===== config.mk =====
export PLATFORM = asap7
export DESIGN_NAME = clock_controller_flat
export DESIGN_NICKNAME = d
export VERILOG_FILES = /design/src/rtl/clock_controller_pkg.sv /design/src/rtl/clock_controller_if.sv /design/src/rtl/push_debouncer.sv /design/src/rtl/clock_controller.sv /design/src/flat_wrapper.sv
export SDC_FILE = /design/constraint.sdc
export NUM_CORES = 1
export LEC_CHECK = 0
export ABC_AREA = 1
export BUFFER_PORTS_ARGS = -buffer_cell BUFx2_ASAP7_75t_R
export CELL_PAD_IN_SITES_DETAIL_PLACEMENT = 0
export CELL_PAD_IN_SITES_GLOBAL_PLACEMENT = 1
export CORE_MARGIN = 0.75
export CORE_UTILIZATION = 46
export CORNER = WC
export CTS_BUF_LIST = BUFx16f_ASAP7_75t_R
export DETAILED_ROUTE_END_ITERATION = 8
export PLACE_DENSITY = 0.84
export SLEW_MARGIN = 20
export SYNTH_ARGS = -nofsm -noshare
export SYNTH_HDL_FRONTEND = slang
export SYNTH_HIERARCHICAL = 1
export SYNTH_MINIMUM_KEEP_SIZE = 0
export SYNTH_SLANG_ARGS = --single-unit

===== constraint.sdc =====
# times in ps, capacitances in fF
create_clock -name clk -period 640 [get_ports clk]
set_input_delay 32 -clock clk [delete_from_list [all_inputs] [get_ports clk]]
set_output_delay 32 -clock clk [all_outputs]
set_load 3 [all_outputs]

===== src/rtl/clock_controller_pkg.sv =====
// Shared encodings for the CPU clock sequencer: FSM states and mode values.
package clock_controller_pkg;

    typedef enum logic [1:0] {
        ST_IDLE  = 2'd0,
        ST_RUN   = 2'd1,
        ST_PULSE = 2'd2,
        ST_HALT  = 2'd3
    } state_e;

    localparam logic MODE_RUN  = 1'b0;
    localparam logic MODE_STEP = 1'b1;

endpackage


===== src/rtl/clock_controller_if.sv =====
// Control/status bundle between the board-level driver (master) and the clock sequencer (slave).
interface clock_controller_if #(parameter int DIV_W = 16);
    logic             mode;
    logic             push;
    logic             hlt;
    logic [DIV_W-1:0] half_period;
    logic             cpu_clk;
    logic             cpu_clk_rise;
    logic             halted;
    logic [1:0]       state;

    modport master (output mode, push, hlt, half_period,
                    input  cpu_clk, cpu_clk_rise, halted, state);
    modport slave  (input  mode, push, hlt, half_period,
                    output cpu_clk, cpu_clk_rise, halted, state);
endinterface


===== src/rtl/push_debouncer.sv =====
// Synchronizes and debounces the raw step button; emits a one-cycle step_req on each accepted press.
module push_debouncer #(
    parameter int DEB_CYCLES = 4
) (
    input  logic clk,
    input  logic rst,
    input  logic push,
    output logic deb,
    output logic step_req
);
    localparam int CW = $clog2(DEB_CYCLES + 1);

    logic          sync1_q, sync2_q;
    logic          deb_q, deb_d, deb_dly_q;
    logic [CW-1:0] cnt_q, cnt_d;

    // Count consecutive disagreeing samples; any agreeing sample restarts the count.
    always_comb begin
        cnt_d = '0;
        deb_d = deb_q;
        if (sync2_q != deb_q) begin
            if (cnt_q == CW'(DEB_CYCLES - 1)) deb_d = sync2_q;
            else                              cnt_d = cnt_q + 1'b1;
        end
    end

    always_ff @(posedge clk) begin
        if (rst) begin
            sync1_q   <= 1'b0;
            sync2_q   <= 1'b0;
            cnt_q     <= '0;
            deb_q     <= 1'b0;
            deb_dly_q <= 1'b0;
        end else begin
            sync1_q   <= push;
            sync2_q   <= sync1_q;
            cnt_q     <= cnt_d;
            deb_q     <= deb_d;
            deb_dly_q <= deb_q;
        end
    end

    assign deb      = deb_q;
    assign step_req = deb_q & ~deb_dly_q;

endmodule


===== src/rtl/clock_controller.sv =====
// CPU clock sequencer: astable divider, debounced single-step pulses and halt, all from one system clock.
module clock_controller
    import clock_controller_pkg::*;
#(
    parameter int DIV_W        = 16,
    parameter int DEB_CYCLES   = 4,
    parameter int PULSE_CYCLES = 2
) (
    input logic               clk,
    input logic               rst,
    clock_controller_if.slave bus
);
    localparam int PW = $clog2(PULSE_CYCLES + 1);

    state_e           state_q, state_d;
    logic             cpu_clk_q, cpu_clk_d;
    logic             rise_q, rise_d;
    logic             halted_q, halted_d;
    logic [DIV_W-1:0] div_q, div_d, h_m1;
    logic [PW-1:0]    pcnt_q, pcnt_d;
    logic             deb, step_req, leave, div_tc;

    push_debouncer #(.DEB_CYCLES(DEB_CYCLES)) u_deb (
        .clk      (clk),
        .rst      (rst),
        .push     (bus.push),
        .deb      (deb),
        .step_req (step_req)
    );

    // A half period of 0 behaves as 1; >= keeps a shrinking half_period from wrapping the count.
    assign h_m1   = (bus.half_period == '0) ? '0 : bus.half_period - 1'b1;
    assign div_tc = (div_q >= h_m1);
    assign leave  = bus.hlt | (bus.mode == MODE_STEP);

    always_comb begin
        state_d   = state_q;
        cpu_clk_d = cpu_clk_q;
        div_d     = div_q;
        pcnt_d    = pcnt_q;
        case (state_q)
            ST_IDLE: begin
                cpu_clk_d = 1'b0;
                if (bus.hlt) begin
                    state_d = ST_HALT;
                end else if (bus.mode == MODE_RUN) begin
                    state_d = ST_RUN;
                    div_d   = '0;
                end else if (step_req) begin
                    state_d   = ST_PULSE;
                    cpu_clk_d = 1'b1;
                    pcnt_d    = '0;
                end
            end
            ST_RUN: begin
                // A low phase may be abandoned at once; a high phase always completes.
                if (leave && !cpu_clk_q) begin
                    state_d = bus.hlt ? ST_HALT : ST_IDLE;
                    div_d   = '0;
                end else if (div_tc) begin
                    cpu_clk_d = ~cpu_clk_q;
                    div_d     = '0;
                    if (cpu_clk_q && leave) state_d = bus.hlt ? ST_HALT : ST_IDLE;
                end else begin
                    div_d = div_q + 1'b1;
                end
            end
            ST_PULSE: begin
                if (pcnt_q == PW'(PULSE_CYCLES - 1)) begin
                    cpu_clk_d = 1'b0;
                    state_d   = ST_IDLE;
                    pcnt_d    = '0;
                end else begin
                    pcnt_d = pcnt_q + 1'b1;
                end
            end
            default: cpu_clk_d = 1'b0;
        endcase
    end

    assign rise_d   = cpu_clk_d & ~cpu_clk_q;
    assign halted_d = (state_d == ST_HALT);

    always_ff @(posedge clk) begin
        if (rst) begin
            state_q   <= ST_IDLE;
            cpu_clk_q <= 1'b0;
            rise_q    <= 1'b0;
            halted_q  <= 1'b0;
            div_q     <= '0;
            pcnt_q    <= '0;
        end else begin
            state_q   <= state_d;
            cpu_clk_q <= cpu_clk_d;
            rise_q    <= rise_d;
            halted_q  <= halted_d;
            div_q     <= div_d;
            pcnt_q    <= pcnt_d;
        end
    end

    assign bus.cpu_clk      = cpu_clk_q;
    assign bus.cpu_clk_rise = rise_q;
    assign bus.halted       = halted_q;
    assign bus.state        = state_q;

endmodule


===== src/flat_wrapper.sv =====
// flat-port wrapper written by rule: the top's interface ports become plain ports
module clock_controller_flat import clock_controller_pkg::*;
#(
    parameter int DIV_W        = 16,
    parameter int DEB_CYCLES   = 4,
    parameter int PULSE_CYCLES = 2
)
  (clk, rst, bus_mode, bus_push, bus_hlt, bus_half_period, bus_cpu_clk, bus_cpu_clk_rise, bus_halted, bus_state);
  clock_controller_if #(.DIV_W(DIV_W)) bus_i ();
  input logic clk;
  input logic rst;
  input wire logic [$bits(bus_i.mode)-1:0] bus_mode;
  input wire logic [$bits(bus_i.push)-1:0] bus_push;
  input wire logic [$bits(bus_i.hlt)-1:0] bus_hlt;
  input wire logic [$bits(bus_i.half_period)-1:0] bus_half_period;
  output wire logic [$bits(bus_i.cpu_clk)-1:0] bus_cpu_clk;
  output wire logic [$bits(bus_i.cpu_clk_rise)-1:0] bus_cpu_clk_rise;
  output wire logic [$bits(bus_i.halted)-1:0] bus_halted;
  output wire logic [$bits(bus_i.state)-1:0] bus_state;
  assign bus_i.mode = bus_mode;
  assign bus_i.push = bus_push;
  assign bus_i.hlt = bus_hlt;
  assign bus_i.half_period = bus_half_period;
  assign bus_cpu_clk = bus_i.cpu_clk;
  assign bus_cpu_clk_rise = bus_i.cpu_clk_rise;
  assign bus_halted = bus_i.halted;
  assign bus_state = bus_i.state;
  clock_controller #(.DIV_W(DIV_W), .DEB_CYCLES(DEB_CYCLES), .PULSE_CYCLES(PULSE_CYCLES)) u_core (.clk(clk), .rst(rst), .bus(bus_i));
endmodule

==> results.sh, run 1 <==
export IMPL_status="finished clean"
export IMPL_async_flop_share_pct=0
export IMPL_grt_pass1_vias=2610
export IMPL_synth_area_top_cells="DFFHQNx1, NOR2x1, OAI21x1"
export IMPL_cp_data_required_time_ps=670
export IMPL_htreeDepth=2
export IMPL_max_slew_worst_pin_slew_ps=231.1
export IMPL_clock_sinks=30
export IMPL_clk_insertion_delay_late_ps=55
export IMPL_clockBufferDepth=2
export IMPL_hold_violations=0
export IMPL_multi_input_area_um2=28.50
export IMPL_crit_end="u_core/div_q[14]"
export IMPL_syn_area_um2=40.87
export IMPL_syn_instance_count=356
export IMPL_whs_ps=10.24
export IMPL_n_fill_cell=484
export IMPL_wl_um=614
export IMPL_grt_usage_pct=6.752
export IMPL_wl_m2_um=279
export IMPL_fin_ws_ps=62.90
export IMPL_critPathLaunchType="flop"
export IMPL_synth_top_area_share_pct=21.41
export IMPL_ff2ff_path_depth=11
export IMPL_post_route_min_period_ps=577.1
export IMPL_post_cts_resized=0
export IMPL_yosys_warnings=34
export IMPL_postCtsSetupRepairBufs=0
export IMPL_syn_nets=377
export IMPL_skew_ps=2.886
export IMPL_clk_pin_slew_ps=14
export IMPL_dr_wl_m4_um=26
export IMPL_drt_iter0_drc=21
export IMPL_ios=26
export IMPL_routed_wl_m3_um=297
export IMPL_route_antenna_remaining_nets=0
export IMPL_gp_congestion=0.5413
export IMPL_cts_root_buf="BUFx16f"
export IMPL_die_x_um=10.93
export IMPL_fp_dieArea_um2=119.4
export IMPL_cts_buffers=5
export IMPL_areaGrowthSynthToFinish_pct=11.63
export IMPL_setup_viol=0
export IMPL_layout_worst_path_cycle_share_pct=90.17
export IMPL_cp_max_fo=4
export IMPL_utilization_pct=52.89
export IMPL_peakVddDrop_v=0.001509
export IMPL_relSlewSlack_pct=27.79
export IMPL_grt_pass1_wl_um=1095
export IMPL_ys_seq_elements=30
export IMPL_drc=0
export IMPL_maxCapViolCount=0
export IMPL_yosysMostFrequentCell="INVx1"
export IMPL_ys_seq_area_share_pct=21.41
export IMPL_pre_cts_slack_ps=26.78
export IMPL_reg2reg_slack_ps=63
export IMPL_wl_per_cell_um=1.374
export IMPL_r2r_end="u_core/div_q[14]"
export IMPL_final_nets=399
export IMPL_regArea_um2=8.748
export IMPL_dr_pass1_iters=2
export IMPL_worstPathArrival_ps=607
export IMPL_avgSynthCellArea_um2=0.1148
export IMPL_vias=2641
export IMPL_grt_max_degree=16
export IMPL_path_class="reg -> reg"
export IMPL_place_hpwl_um=509.1
export IMPL_rsz0062_at_grt="no"
export IMPL_synth_distinct_cells=33
export IMPL_cts_hold_buffers=0
export IMPL_ys_flop_type="DFFHQNx1"
export IMPL_yosysTopAreaCell="DFFHQNx1"
export IMPL_max_freq_mhz=1733
export IMPL_drive_gt1_share_pct=30.34
export IMPL_r2r_start="u_core/div_q[1]"
export IMPL_end_kind="flop"
export IMPL_grt_overflow_total=0
export IMPL_start_util_pct=47.38
export IMPL_die_h_um=10.93
export IMPL_diodes=0
export IMPL_p_per_area_nw_per_um2=2940
export IMPL_port_buffers=25
export IMPL_cts_tree="built"
export IMPL_cp_startpoint="u_core/div_q[1]"
export IMPL_power_leakage_uw=0.5679
export IMPL_coreArea_um2=86.26
export IMPL_vias_per_cell=5.908
export IMPL_slowest_stage="DFFHQNx1"
export IMPL_max_stage_delay_ps=87
export IMPL_slew_viol_final=0
export IMPL_rows=34
export IMPL_critical_path_cell_chain="NOR2x1, AND2x2, NAND2x1, OR3x1, NOR2x1, AND3x1, AND4x1, NAND2x1, AND2x2, OR3x1, AOI21x1"
export IMPL_hp_class="in -> reg"
export IMPL_fin_setup_tns_ps=0
export IMPL_ys_top_cells_by_count="INVx1, NOR2x1, OAI21x1, DFFHQNx1, NAND2x1"
logic make-up after synthesis:
logic type,Yosys count,synth area share [%]
AOI/OAI and AO/OA,83,22.76
xor gates and xnor gates,21,8.241
adders and majority gates,3,0.9633
buffers and inverters,71,8.848
DFF,30,21.41
and+or+nand+nor,148,37.78
sequential cells by signal, summed over array words and instances (netlist names):
signal                   flops
u_core/bus.cpu_clk           1
u_core/bus.cpu_clk_rise      1
u_core/bus.halted            1
u_core/bus.state             2
u_core/div_q                16
u_core/pcnt_q                2
u_core/u_deb/cnt_q           3
u_core/u_deb/deb             1
u_core/u_deb/deb_dly_q       1
u_core/u_deb/sync1_q         1
u_core/u_deb/sync2_q         1
worst max-delay path: cells and delay by family, from the launching register on:
| kind | cells | cell delay (ps) |
|---|---|---|
| AOI/OAI and AO/OA | 1 | 18 |
| DFF | 1 | 87 |
| and+or+nand+nor | 10 | 446 |
placed cells by master (no fill, tap or decap), types with 4 or more instances in the layout:
cell	count
AND2x2	15
OA21x2	7
AND3x1	6
NOR2x1	52
INVx1	57
INVx2	4
BUFx16f	5
BUFx2	26
NAND2x2	9
AND2x4	8
NAND3x1	6
AOI21x1	23
AO21x1	15
NAND2x1	30
OAI21x1	31
DFFHQNx1	30
NOR2x2	7
XOR2x2	20
OR3x1	6
worst min path at each step:
stage          startpoint                     end  cells after the start
3_3_place_gp     bus_push    u_core/u_deb/sync1_q                      2
5_1_grt          bus_push    u_core/u_deb/sync1_q                      2
2_1_floorplan         rst  u_core/u_deb/deb_dly_q                      1
4_1_cts          bus_push    u_core/u_deb/sync1_q                      2
6_report         bus_push    u_core/u_deb/sync1_q                      2
3_5_place_dp     bus_push    u_core/u_deb/sync1_q                      2
metal layers:
layer / GRT usage, % / vias up / share of wire, %
M7: 0 / - / 0
M6: 0 / 0 / 0
M5: 1.522 / 0 / 1.8
M4: 1.596 / 14 / 4.2
M3: 13.39 / 75 / 48
M2: 16.21 / 1395 / 45
M1: - / 1157 / -
area by class of cell:
cell class,instances,area share [%]
multi-input combinational,255,62.48
sequential,30,19.18
inverter,60,5.912
tap,68,4.346
timing repair buffer,26,4.155
clock buffer,5,3.516
clock inverter,3,0.4155
report_power, final:
| part | switching, µW | internal [µW] | leakage (µW) |
|---|---|---|---|
| clock | 19.8 | 43.1 | 0.0378 |
| sequential | 1.19 | 45.8 | 0.0770 |
| combinational | 14.5 | 9.13 | 0.453 |
| total | 35.5 | 98.1 | 0.568 |
per-stage QoR:
step	area, µm²	instances	power (µW)
2_1_floorplan	40.87	356	68.05
3_3_place_gp	43.83	439	72.17
3_5_place_dp	43.83	439	72.25
4_1_cts	45.62	447	134.8
5_1_grt	45.62	447	138.1
6_report	45.62	447	134.1
Power figures use the tool's default switching activity.
==> run 2, diff against run 1 <==
- CTS_BUF_LIST: BUFx16f_ASAP7_75t_R -> unset
- clock period: 640 -> 710 ps (I/O delays scaled with it)
==> run 2 against run 1 <==
Hold slack got worse by 7.7 ps. Power decreased by 31%. Flip-flop and latch count unchanged. Wire length decreased by 0.33%. Sequential share of layout area increased by 0.37 points. Critical path depth unchanged. Global-route usage decreased by 0.083 points. Non-clock buffer count increased by 1.
==> results.sh, run 2 (synthesis results as in run 1) <==
export IMPL_slew_viol_final=0
export IMPL_hold_violations=0
export IMPL_worstPathArrival_ps=653
export IMPL_layout_worst_path_cycle_share_pct=84.51
export IMPL_htreeDepth=2
export IMPL_max_slew_worst_pin_slew_ps=230.9
export IMPL_grt_pass1_wl_um=1069
export IMPL_setup_viol=0
export IMPL_vias=2649
export IMPL_mostFrequentLayoutCells="INVx1, NOR2x1, BUFx2"
export IMPL_areaGrowthSynthToFinish_pct=9.489
export IMPL_path_class="reg -> reg"
export IMPL_final_nets=400
export IMPL_clk_pin_slew_ps=49
export IMPL_p_total_uw=92.86
export IMPL_port_buffers=25
export IMPL_end_kind="flop"
export IMPL_dr_wl_m4_um=26
export IMPL_routed_wl_m3_um=302
export IMPL_critPathLaunchType="flop"
export IMPL_status="finished clean"
export IMPL_largest_registers="u_core/div_q: 16 flops, u_core/u_deb/cnt_q: 3 flops"
export IMPL_start_util_pct=47.38
export IMPL_drt_iter0_drc=13
export IMPL_postCtsSetupRepairBufs=0
export IMPL_rsz0062_at_grt="no"
export IMPL_drive_gt1_share_pct=30.53
export IMPL_post_route_min_period_ps=600.0
export IMPL_clk_insertion_delay_late_ps=77
export IMPL_wl_m2_um=271
export IMPL_p_per_area_nw_per_um2=2075
export IMPL_whs_ps=2.520
export IMPL_dr_pass1_iters=2
export IMPL_fin_setup_tns_ps=0
export IMPL_largest_register="u_core/div_q"
export IMPL_hp_class="in -> reg"
export IMPL_grt_usage_pct=6.668
export IMPL_largest_register_ffs=16
export IMPL_vias_per_cell=5.913
export IMPL_clock_sinks=30
export IMPL_wl_per_cell_um=1.366
export IMPL_diodes=0
export IMPL_cts_root_buf="BUFx2"
export IMPL_grt_overflow_total=0
export IMPL_power_leakage_uw=0.5448
export IMPL_clockBufferDepth=2
export IMPL_relSlewSlack_pct=27.84
export IMPL_route_antenna_remaining_nets=0
export IMPL_peakVddDrop_v=0.0006869
export IMPL_cp_data_required_time_ps=763
export IMPL_maxCapViolCount=0
export IMPL_n_fill_cell=504
export IMPL_final_common_cell="INVx1"
export IMPL_cp_max_fo=5
export IMPL_ios=26
export IMPL_coreArea_um2=86.26
export IMPL_gp_congestion=0.5406
export IMPL_die_x_um=10.93
export IMPL_grt_max_degree=16
export IMPL_die_h_um=10.93
export IMPL_wl_um=612
export IMPL_post_cts_resized=0
export IMPL_drc=0
export IMPL_cts_tree="built"
export IMPL_rows=34
export IMPL_grt_pass1_vias=2563
export IMPL_cts_buffers=5
export IMPL_place_hpwl_um=509.2
export IMPL_max_freq_mhz=1667
export IMPL_skew_ps=7.847
export IMPL_fp_dieArea_um2=119.4
-- run 2: worst paths after layout --
kind	slack [ps]	to	from	cells past startpoint
max	110	u_core/div_q[14]	u_core/div_q[0]	11
min	3	u_core/u_deb/sync2_q	rst	2
max reg2reg	110	u_core/div_q[14]	u_core/div_q[0]	11
min reg2reg	73	u_core/u_deb/sync2_q	u_core/u_deb/sync1_q	1
-- run 2: power by group --
group	total (µW)	internal [µW]	switching, µW
registers	41.8	40.5	1.17
logic	21.8	8.29	13.1
clock network	29.3	15.3	14.0
-- run 2: through the flow --
step           setup slack [ps]  instances  area (µm²)  util [%]
3_5_place_dp              90.82        438       43.75     50.73
5_1_grt                   83.44        448       44.75     51.88
4_1_cts                   110.0        447       44.67     51.79
3_3_place_gp              96.69        438       43.75     50.73
2_1_floorplan             146.8        356       40.87         -
6_report                  110.0        448       44.75     51.88
-- run 2: cell type report --
class	instances	area (µm²)	share of cell area [%]
multi-input cells	255	28.50	63.70
flip-flops and latches	30	8.748	19.55
inverters	60	2.697	6.028
well taps	68	1.983	4.431
repair buffers	27	1.968	4.399
clock buffers	7	0.7727	1.727
clock inverters	1	0.07290	0.1629
-- run 2: repair_timing --
action                                 CTS  global route
hold buffers                             1             1
setup endpoints to repair                0             0
endpoints found under the hold margin    1             1
-- run 2: metal layers --
metal | vias up | part of all wire, % | track usage [%]
M3 | 66 | 49 | 13.11
M5 | 0 | 1.8 | 1.696
M7 | - | 0 | 0
M1 | 1159 | - | -
M4 | 15 | 4.2 | 1.862
M6 | 0 | 0 | 0
M2 | 1409 | 44 | 15.71
-- run 2: critical path, stage by stage (launching register included) --
cell and delay, ps:
DFFHQNx1 114, NOR2x1 36, AND2x2 41, NAND2x1 21, OR3x1 60, NOR2x1 31
AND3x1 63, AND4x1 72, NAND2x1 33, AND2x2 38, OR3x1 48, AOI21x1 18
==> run 3, diff against run 2 <==
- CORE_UTILIZATION: 46 -> 43
- PLACE_DENSITY: 0.84 -> 0.83
- clock period: 710 -> 520 ps (I/O delays scaled with it)
==> run 3 against run 2 <==
Wire length up 8.3%. Highest routed layer unchanged. Power up 38%. Non-clock buffer count up 55.
==> results.sh, run 3 (synthesis results as in run 1) <==
export IMPL_hold_end="u_core/div_q[5]"
export IMPL_largest_registers="u_core/div_q: 16 flops, u_core/u_deb/cnt_q: 3 flops"
export IMPL_relSlewSlack_pct=27.47
export IMPL_largest_register="u_core/div_q"
export IMPL_clk_insertion_delay_late_ps=74
export IMPL_grt_usage_pct=6.962
export IMPL_critical_path_cell_chain="NOR2x1, AND2x2, NAND2x2, OR3x1, NOR2x1, AND3x4, AND4x2, NAND2x2, AND2x2, OR3x1, AOI21x1"
export IMPL_vias=2865
export IMPL_swShare_pct=29.60
export IMPL_cts_buffers=5
export IMPL_path_delay_family="simple AND/OR/NAND/NOR gates"
export IMPL_reg2reg_slack_ps=15
export IMPL_post_route_min_period_ps=504.8
export IMPL_mostFrequentLayoutCells="BUFx2, INVx1, NOR2x1"
export IMPL_clockBufferDepth=2
export IMPL_hold_violations=0
export IMPL_diodes=0
export IMPL_max_slew_worst_pin_slew_ps=232.1
export IMPL_cts_root_buf="BUFx2"
export IMPL_wl_per_cell_um=1.313
export IMPL_drc=0
export IMPL_max_stage_delay_ps=92
export IMPL_dp_cells=491
export IMPL_dr_pass1_iters=2
export IMPL_slew_viol_final=0
export IMPL_placed_area_um2=47.85
export IMPL_clk_pin_slew_ps=45
export IMPL_wl_m2_um=293
export IMPL_place_hpwl_um=562.4
export IMPL_p_int_uw=89.58
export IMPL_power_leakage_uw=0.6347
export IMPL_skew_ps=7.083
export IMPL_peakVddDrop_v=0.0009610
export IMPL_ff2ff_path_depth=11
export IMPL_die_h_um=11.25
export IMPL_route_antenna_remaining_nets=0
export IMPL_grt_pass1_vias=2825
export IMPL_instances_no_fill=505
export IMPL_worstPathArrival_ps=555
export IMPL_r2r_end="u_core/div_q[14]"
export IMPL_setup_viol=0
export IMPL_fp_dieArea_um2=126.5
export IMPL_clockPowerShare_pct=29.5
export IMPL_port_buffers=25
export IMPL_layout_worst_path_cycle_share_pct=97.08
export IMPL_r2r_start="u_core/div_q[0]"
export IMPL_rsz0062_at_grt="yes"
export IMPL_start_util_pct=44.49
export IMPL_drive_gt1_share_pct=40.46
export IMPL_worstHoldStart="rst"
export IMPL_cp_data_required_time_ps=570
export IMPL_critPathLaunchType="flop"
export IMPL_whs_ps=18.92
export IMPL_drt_iter0_drc=49
export IMPL_htreeDepth=2
export IMPL_hold_path_depth=3
export IMPL_grt_max_degree=15
export IMPL_maxCapViolCount=0
export IMPL_fin_setup_tns_ps=0
export IMPL_end_kind="flop"
export IMPL_die_x_um=11.25
export IMPL_p_per_area_nw_per_um2=2603
export IMPL_dr_wl_m4_um=37
export IMPL_seqPwrFrac_pct=44.4
export IMPL_ios=26
export IMPL_vias_per_cell=5.673
export IMPL_areaGrowthSynthToFinish_pct=20.44
export IMPL_routed_wl_m3_um=323
export IMPL_path_class="reg -> reg"
export IMPL_wl_um=663
export IMPL_clock_sinks=30
export IMPL_grt_overflow_total=0
export IMPL_comb_power_share_pct=26.1
export IMPL_slowest_stage="DFFHQNx1"
export IMPL_cts_tree="built"
export IMPL_utilization_pct=53.59
export IMPL_largest_register_ffs=16
export IMPL_hp_class="in -> reg"
export IMPL_final_nets=456
export IMPL_p_sw_uw=37.92
export IMPL_gp_congestion=0.5379
export IMPL_highest_layer="M5"
export IMPL_final_area_um2=49.22
export IMPL_final_common_cell="BUFx2"
export IMPL_crit_buf_inv=0
export IMPL_rows=35
export IMPL_status="finished clean"
export IMPL_grt_pass1_wl_um=1165
export IMPL_cp_max_fo=4
export IMPL_max_freq_mhz=1981
export IMPL_coreArea_um2=91.85
==> run 3: routing by layer <==
| metal | track usage [%] | up-vias |
|---|---|---|
| M4 | 2.004 | 11 |
| M6 | 0 | 0 |
| M2 | 16.44 | 1518 |
| M7 | 0 | - |
| M1 | - | 1271 |
| M5 | 1.275 | 0 |
| M3 | 13.99 | 65 |
==> run 3: power groups by stage <==
stage	sequential [µW]	combinational [µW]	clock, µW
after floorplan	58.3	25.5	0
after global placement	59.2	32.8	0
after detailed placement	59.2	33.1	0
after CTS	56.9	33.4	38.5
after global routing	57.0	35.4	40.4
final	56.9	33.4	37.8
==> run 3: worst max path at each step <==
stage,startpoint,depth (start not counted),endpoint
floorplan,u_core/div_q[0],11,u_core/div_q[14]
global placement,bus_half_period[2],16,u_core/div_q[3]
global route,u_core/div_q[0],11,u_core/div_q[14]
finish,u_core/div_q[0],11,u_core/div_q[14]
detailed placement,bus_half_period[2],16,u_core/div_q[9]
CTS,u_core/div_q[1],11,u_core/div_q[14]
==> run 3: per-stage QoR <==
stage	worst slack, ps	total power (µW)
floorplan	-15.66	83.80
global placement	-44.94	92.01
detailed placement	-49.92	92.29
CTS	5.960	128.8
global route	-7.323	132.8
finish	15.19	128.1
==> run 3: final cells by class <==
type	instances	area, µm²
Fill cell	510	42.63
Multi-Input combinational cell	256	28.96
Sequential cell	30	8.748
Timing Repair Buffer	82	6.007
Inverter	60	2.697
Tap cell	70	2.041
Clock buffer	7	0.7727
==> run 3: what timing repair did <==
action | CTS | global route
hold buffers | 2 | 1
endpoints found under the hold margin | 8 | 1
setup buffers | 0 | 3
endpoints found under the setup margin | 0 | 12
gates resized for setup | 0 | 2
==> run 3: tightest hold or removal path, delay by kind of cell <==
kind | cells | cell delay, ps
buffers and inverters | 2 | 70
AO/OA/AOI/OAI | 1 | 22
